[config.mk]
export PLATFORM = ihp-sg13g2
export DESIGN_NAME = pipelined_control_unit
export DESIGN_NICKNAME = d
export VERILOG_FILES = /design/src/rtl/pipelined_control_unit.sv
export SDC_FILE = /design/constraint.sdc
export NUM_CORES = 1
export LEC_CHECK = 0
export ABC_AREA = 1
export BUFFER_PORTS_ARGS = -buffer_cell sg13g2_buf_4
export CAP_MARGIN = 5
export CORE_MARGIN = 24
export CORE_UTILIZATION = 50
export CTS_CLUSTER_SIZE = 6
export DETAILED_ROUTE_END_ITERATION = 16
export GPL_TIMING_DRIVEN = 0
export HOLD_SLACK_MARGIN = 0.03
export PLACE_DENSITY_LB_ADDON = 0.1
export SLEW_MARGIN = 20
export SYNTH_ARGS = -nofsm -noshare
export SYNTH_HDL_FRONTEND = slang
export SYNTH_SLANG_ARGS = --single-unit
[constraint.sdc]
create_clock -name clk -period 1.1 [get_ports clk]
set_input_delay 0.22 -clock clk [delete_from_list [all_inputs] [get_ports clk]]
set_output_delay 0.22 -clock clk [all_outputs]
set_load 0.03 [all_outputs]
[src/rtl/pipelined_control_unit.sv]
// Main control decoder plus the ID/EX, EX/MEM and MEM/WB control registers.
// Also detects load-use hazards and inserts bubbles into ID/EX.
module pipelined_control_unit #(
    parameter int REG_W      = 5,
    parameter int IMM_OPS_EN = 1,
    parameter int ALUOP_W    = 2
) (
    input  logic               clk,
    input  logic               rst_n,
    input  logic [5:0]         id_opcode,
    input  logic [REG_W-1:0]   id_rs,
    input  logic [REG_W-1:0]   id_rt,
    input  logic [REG_W-1:0]   id_rd,
    input  logic               flush,
    output logic               de_branch,
    output logic               de_bne,
    output logic               stall,
    output logic               ex_regdst,
    output logic               ex_alusrc,
    output logic [ALUOP_W-1:0] ex_aluop,
    output logic               mem_read,
    output logic               mem_write,
    output logic               wb_regwrite,
    output logic               wb_memtoreg,
    output logic [REG_W-1:0]   wb_dst,
    output logic               ex_illegal
);

    localparam logic [5:0] OP_R    = 6'b000000;
    localparam logic [5:0] OP_LW   = 6'b100011;
    localparam logic [5:0] OP_SW   = 6'b101011;
    localparam logic [5:0] OP_BEQ  = 6'b000100;
    localparam logic [5:0] OP_BNE  = 6'b000101;
    localparam logic [5:0] OP_ADDI = 6'b001000;
    localparam logic [5:0] OP_ANDI = 6'b001100;
    localparam logic [5:0] OP_SLTI = 6'b001010;
    localparam logic [5:0] OP_ORI  = 6'b001101;
    localparam logic [5:0] OP_XORI = 6'b001110;

    localparam logic [ALUOP_W-1:0] AOP_BR = ALUOP_W'(1);
    localparam logic [ALUOP_W-1:0] AOP_R  = ALUOP_W'(2);
    localparam logic [ALUOP_W-1:0] AOP_I  = ALUOP_W'(3);

    typedef struct packed {
        logic               regdst;
        logic               alusrc;
        logic [ALUOP_W-1:0] aluop;
        logic               memread;
        logic               memwrite;
        logic               regwrite;
        logic               memtoreg;
        logic               illegal;
        logic [REG_W-1:0]   dst;
        logic [REG_W-1:0]   rt;
    } id_ex_t;

    typedef struct packed {
        logic             memread;
        logic             memwrite;
        logic             regwrite;
        logic             memtoreg;
        logic [REG_W-1:0] dst;
    } ex_mem_t;

    typedef struct packed {
        logic             regwrite;
        logic             memtoreg;
        logic [REG_W-1:0] dst;
    } mem_wb_t;

    id_ex_t  dec;
    id_ex_t  idex;
    ex_mem_t exmem;
    mem_wb_t memwb;

    logic is_r, is_lw, is_sw, is_beq, is_bne, is_imm;
    logic dec_branch, dec_bne, uses_rt;
    logic hazard, bubble;

    assign is_r   = (id_opcode == OP_R);
    assign is_lw  = (id_opcode == OP_LW);
    assign is_sw  = (id_opcode == OP_SW);
    assign is_beq = (id_opcode == OP_BEQ);
    assign is_bne = (id_opcode == OP_BNE);
    assign is_imm = (IMM_OPS_EN != 0) &&
                    (id_opcode == OP_ADDI || id_opcode == OP_ANDI ||
                     id_opcode == OP_SLTI || id_opcode == OP_ORI  ||
                     id_opcode == OP_XORI);

    always_comb begin
        dec        = '0;
        dec_branch = 1'b0;
        dec_bne    = 1'b0;
        uses_rt    = 1'b0;
        unique case (1'b1)
            is_r: begin
                dec.regdst   = 1'b1;
                dec.aluop    = AOP_R;
                dec.regwrite = 1'b1;
                uses_rt      = 1'b1;
            end
            is_lw: begin
                dec.alusrc   = 1'b1;
                dec.memread  = 1'b1;
                dec.regwrite = 1'b1;
                dec.memtoreg = 1'b1;
            end
            is_sw: begin
                dec.alusrc   = 1'b1;
                dec.memwrite = 1'b1;
                uses_rt      = 1'b1;
            end
            is_beq: begin
                dec.aluop  = AOP_BR;
                dec_branch = 1'b1;
                uses_rt    = 1'b1;
            end
            is_bne: begin
                dec.aluop  = AOP_BR;
                dec_branch = 1'b1;
                dec_bne    = 1'b1;
                uses_rt    = 1'b1;
            end
            is_imm: begin
                dec.alusrc   = 1'b1;
                dec.aluop    = AOP_I;
                dec.regwrite = 1'b1;
            end
            default: dec.illegal = 1'b1;
        endcase
        dec.dst = dec.regdst ? id_rd : id_rt;
        dec.rt  = id_rt;
    end

    // A bubble in ID/EX has memread clear, so it can never raise a hazard.
    assign hazard = idex.memread && (idex.rt != '0) &&
                    ((idex.rt == id_rs) || (uses_rt && (idex.rt == id_rt)));

    // Flush wins: the squashed instruction must not be held in IF/ID.
    assign stall     = rst_n && hazard && !flush;
    assign bubble    = hazard || flush;
    assign de_branch = dec_branch && !stall;
    assign de_bne    = dec_bne && !stall;

    always_ff @(posedge clk or negedge rst_n) begin
        if (!rst_n) begin
            idex  <= '0;
            exmem <= '0;
            memwb <= '0;
        end else begin
            idex           <= bubble ? '0 : dec;
            exmem.memread  <= idex.memread;
            exmem.memwrite <= idex.memwrite;
            exmem.regwrite <= idex.regwrite;
            exmem.memtoreg <= idex.memtoreg;
            exmem.dst      <= idex.dst;
            memwb.regwrite <= exmem.regwrite;
            memwb.memtoreg <= exmem.memtoreg;
            memwb.dst      <= exmem.dst;
        end
    end

    assign ex_regdst   = idex.regdst;
    assign ex_alusrc   = idex.alusrc;
    assign ex_aluop    = idex.aluop;
    assign ex_illegal  = idex.illegal;
    assign mem_read    = exmem.memread;
    assign mem_write   = exmem.memwrite;
    assign wb_regwrite = memwb.regwrite;
    assign wb_memtoreg = memwb.memtoreg;
    assign wb_dst      = memwb.dst;

endmodule

-- Word-level counts from Yosys, hierarchy flattened
Index checks and enable logic that the tools add are counted.
- multiplexer cells: 12
- eq/ne operators: 11
- reduce and logical (&&, ||, !) cells: 22
- operators by type and width (kind ; count):
    6-bit by 4-bit == test with 1-bit output, second input constant ; 5
    19-bit 2-to-1 mux ; 1
    6-bit by 3-bit == test with 1-bit output, second input constant ; 2
    6-bit == test, second input constant ; 2
    5-bit == test ; 2
    1-bit 2-to-1 mux ; 9
    1-bit logical AND ; 7
    6-bit logical NOT ; 1
    1-bit logical OR ; 6
    2-bit one-hot mux with 3 select lines ; 1
    3-bit OR reduction ; 2
    6-bit OR reduction ; 1
    5-bit 2-to-1 mux ; 1
    5-bit nonzero test ; 1
    4-bit OR reduction ; 1
    1-bit logical NOT ; 2
    2-bit OR reduction ; 1
- bits of input ports: 24
- register bits after elaboration: 35
- word-level logic and storage cells: 63
- output and inout bits: 17

-- Depth between registers and ports, before layout
- depth in word-level cells: 10
- mapped depth: 11
- depth with buffers taken out: 10

-- Worst setup path before layout
OpenSTA, ideal clock, no wires.
- path type: input port to output port
- start: input port id_opcode[1]
- end: output port de_bne
- arrival time: 999 ps
- buffers on the path: 0
- data required time: 880 ps
- cell stages on the path: 9
- setup slack: -119 ps
- cells stage by stage: inv_1 > nand2_2 > nor2_1 > nor2_2 > nand2_1 > nand2_2 > nand2_2 > and3_2 > nor3_1
- cells in the longest elaborated chain, start to end: 10
- elaborated cells on any way between the ends: 14
- those cells by class: eq/ne: 3; mux: 2; reduce/logical: 9
- ends and longest elaborated chain (element ; line ; source):
    start, declared ; 10 ; input logic [5:0] id_opcode,
    6-bit == test (tied with other cells) ; 82 ; assign is_sw = (id_opcode == OP_SW);
    4-bit OR reduction (no source line) (*) ; -- ;
    1-bit 2-to-1 mux (*) ; 95 ; unique case (1'b1)
    1-bit logical AND (*) ; 137 ; ((idex.rt == id_rs) || (uses_rt && (idex.rt == id_rt)));
    1-bit logical OR (*) ; 137 ;
    1-bit logical AND (*) ; 136 ; assign hazard = idex.memread && (idex.rt != '0) &&
    1-bit logical AND (*) (2 in series) ; 140 ; assign stall = rst_n && hazard && !flush;
    named net stall ; 17 ; output logic stall,
    1-bit logical NOT (*) ; 143 ; assign de_bne = dec_bne && !stall;
    1-bit logical AND (*) ; 143 ;
    end, declared ; 16 ; output logic de_bne,
The timed path passes the listed nets; every way through them passes the cells marked *.

-- Worst setup path in the final report
- start: register idex[4] (netlist bit)
- end: output port de_bne
- cells in the longest elaborated chain, start to end: 8
- elaborated cells on any way between the ends: 11
- those cells by class: eq/ne: 2; reduce/logical: 9
- ends and longest elaborated chain (element ; line ; source):
    start, declared ; 72 ; id_ex_t idex;
    start signal, assigned ; 151 ; idex <= bubble ? '0 : dec;
    5-bit == test ; 137 ;
    1-bit logical AND ; 137 ;
    1-bit logical OR ; 137 ;
    1-bit logical AND (*) ; 136 ;
    1-bit logical AND (*) (2 in series) ; 140 ;
    1-bit logical NOT (*) ; 143 ;
    1-bit logical AND (*) ; 143 ;
Mark *: on every way between the ends. The rest lies on a longest branch, timed or not.

==> impl_metrics.toml <==
[run_status]
status = "complete, but fails checks"
violations = "negative setup slack"

[yosys]
syn_nets = 140
ys_seq_area_share_pct = 65.27
synth_top_area_share_pct = 65.27
synth_area_leader_cell = "dfrbpq_1"
avgSynthCellArea_sq_um = 21.35
synth.area.top_cells = "dfrbpq_1 65%, nor2b_2 3.6%, xnor2_1 3.5%, nor2b_1 3.3%, nor2_2 2.6%"
netlist-cell-type-count = 26
synth_warnings = 1
synth.ff_latch_count = 33
postSynthCellCount = 116
mappedNetlistArea_sq_um = 2477

[setup_path]
path_class = "flop to output port"
critPathMaxStageDelay_ps = 210
required_ps = 880
start_kind = "flop"
cp_cell_sequence = "xnor2_1, nand3_1, nor2b_2, nand2_2, nand2_2, and3_2, nor3_2, buf_8"
crit_arrival_ps = 1120
cp_max_fo = 3
cpMostUsedCell = "nand2_2"
critPathCaptureType = "output port"
crit_path_top_delay_cell = "dfrbpq_2"

[route]
vias = 904
initialDrtViolationCount = 59
via_per_inst = 4.913
drt-total-wl_um = 4225
drc = 0
postRouteAntennaNets = 0
routedWlPerCell_um = 22.96
firstDrtPassIters = 4

[timing]
fin_crit_ps = 1343
setup_ws_ps = -242.5
relSlewSlack_pct = 91.41
setup_viol = 16
period_share_pct = 122.0
tightestPinTransition_ps = 215.4
slew_viol_final = 0
clock_skew_ps = 5.104
setup_tns_ps = -942.5
timing.fmax_ghz = 0.7449
drv_fanout = 0
rsz0062_at_grt = "yes"
hold_violations = 0

[die]
io-pin-count = 41
tap_cells = 0
core-area_sq_um = 4503
dieArea_sq_um = 14010
die_h_um = 118.4
rows = 17
start_util_pct = 55.00
die_w_um = 118.4

[power]
p_per_area_nw_per_um2 = 727.9
fin_total_pwr_w = 0.002485
power_switching_w = 0.0003775
power.share.clock_pct = 23.9
p_comb_share_pct = 8.4
internal_power_w = 0.002108
p_leak_nw = 97.40
irDropWorstVdd_mv = 4.016
switching_share_pct = 15.19
seq_power_share_pct = 67.7

[global_route]
grt_overflow = 0
grt_max_degree = 9
grt_pass1_vias = 1044
grt_first_pass_wirelength_um = 6595
grtUsageTotal_pct = 4.490
antenna_found_initial = 0

[finish]
layout-drive-gt1-share_pct = 46.74
final_cells = 184
diodes = 0
fin_area_sq_um = 3415
area_growth_pct = 37.88
fin_nets = 203

[place]
placed_area_sq_um = 3141
place_ws_ps = -323.4
place_inst = 164
hpwlAfterDp_um = 3301
io_buffers = 40
routabilityCongestion = 0.5056

[clock_tree]
insertion_delay_ps = 220
path_clk_slew_ps = 40
cts_tree = "done"
clock_path_buffers = 2
cts_made_buffers = 9
cts_max_level = 3
cts_hold_buf = 0
cts_num_sinks = 33
cts_root_buffer = "buf_4"

[hold_path]
worstHoldPathType = "input port to flop"

[run]
cap_violations = 0
-- metrics by stage --
stage	utilization, %	hold WS [ps]
floorplan	-	183.6
global placement	68.45	184.0
detailed placement	69.74	184.2
CTS	74.42	165.8
global route	75.83	154.8
finish	75.83	172.7
-- repair_timing --
action                     in CTS  in global routing
gates resized for setup         8                  6
setup buffers                   2                  2
setup endpoints to repair      11                 16
pin swaps                       1                  4
-- worst max-delay path, delay by kind of cell, from the launching register on --
kind | cells | cell delay (ps)
and+or+nand+nor | 6 | 520
DFF | 1 | 210
xor gates and xnor gates | 1 | 100
buffers and inverters | 1 | 80
-- path summary, 6_finish.rpt --
| kind | start | to | slack, ps | depth (start not counted) |
|---|---|---|---|---|
| max in group asynchronous | rst_n | ex_regdst | 290 | 4 |
| max | idex[4] | de_bne | -240 | 8 |
| min in group asynchronous | rst_n | idex[0] | 420 | 2 |
| min | id_rt[0] | idex[0] | 170 | 2 |
| max reg2reg | idex[4] | idex[8] | -40 | 11 |
| min reg2reg | idex[5] | exmem[0] | 190 | 0 |
-- flip-flops by register name, summed over array words and instances, names as in the netlist --
| signal | cells |
|---|---|
| ex_illegal | 1 |
| exmem | 6 |
| wb_regwrite | 1 |
| wb_dst | 5 |
| ex_alusrc | 1 |
| ex_aluop | 2 |
| mem_read | 1 |
| mem_write | 1 |
| ex_regdst | 1 |
| wb_memtoreg | 1 |
| idex | 13 |
-- layer usage --
layer | vias up | global-route usage, % | routed length, um
Metal1 | 526 | - | -
Metal3 | 8 | 7.245 | 1867
Metal5 | - | 0 | 0
Metal4 | 0 | 0 | 27
Metal2 | 370 | 11.16 | 2330
-- logic make-up (layout without fill, tap and decap cells) --
| kind of cell | after synthesis | after routing | synth area share (%) |
|---|---|---|---|
| buffers and inverters | 11 | 79 | 4.542 |
| flip-flops | 33 | 33 | 65.27 |
| XOR/XNOR | 10 | 10 | 5.861 |
| AO/OA/AOI/OAI | 9 | 9 | 3.663 |
| AND/OR/NAND/NOR | 53 | 53 | 20.66 |
-- cells in the mapped netlist --
cell and number:
xor2_1 4, buf_16 1, and3_2 1, xnor2_1 6, inv_4 1, inv_2 1, a21o_1 1, inv_1 5
nand2_2 3, buf_1 3, dfrbpq_1 33, and2_1 1, nand2_1 4, nor3_1 2, nand4_1 1, nor4_1 1
nand2b_1 6, nor2_1 8, a21oi_2 1, o21ai_1 5, nand3_1 3, and3_1 1, a21oi_1 2, nor2b_2 7
nor2b_1 9, nor2_2 6
-- power by group through the flow --
stage,logic (W),clock network (W),registers [W]
after CTS,0.000201,0.000615,0.00168
after floorplan,0.0000766,0,0.00171
after global routing,0.000226,0.000676,0.00168
after detailed placement,0.000196,0,0.00170
after global placement,0.000187,0,0.00170
final,0.000208,0.000594,0.00168
-- cells in the final DEF, fill, tap and decap left out --
cell	netlist	final
xnor2_1	6	6
buf_1	3	12
nand4_1	1	1
dfrbpq_1	33	28
nor3_1	2	1
xor2_1	4	4
inv_2	1	1
nor3_2	0	1
a21oi_1	2	2
o21ai_1	5	5
buf_2	0	1
inv_1	5	12
nand3_1	3	3
nand2b_1	6	6
nor2_1	8	6
inv_4	1	1
nand2_1	4	2
buf_8	0	4
nor2b_1	9	7
buf_16	1	1
and3_1	1	1
nor2_2	6	8
and3_2	1	1
nand2_2	3	5
a21oi_2	1	1
dfrbpq_2	0	5
a21o_1	1	1
nor2b_2	7	9
and2_1	1	1
buf_4	0	47
nor4_2	0	1
-- cell type report --
| type | instances | area [sq um] |
|---|---|---|
| flip-flops and latches | 33 | 1626 |
| fillers | 190 | 1089 |
| multi-input cells | 72 | 787.5 |
| repair buffers | 52 | 720.3 |
| clock buffers | 9 | 130.6 |
| plain buffers | 4 | 67.13 |
| inverters | 7 | 45.36 |
| clock inverters | 7 | 38.10 |
Note: power is estimated with default switching activity, not from simulation.
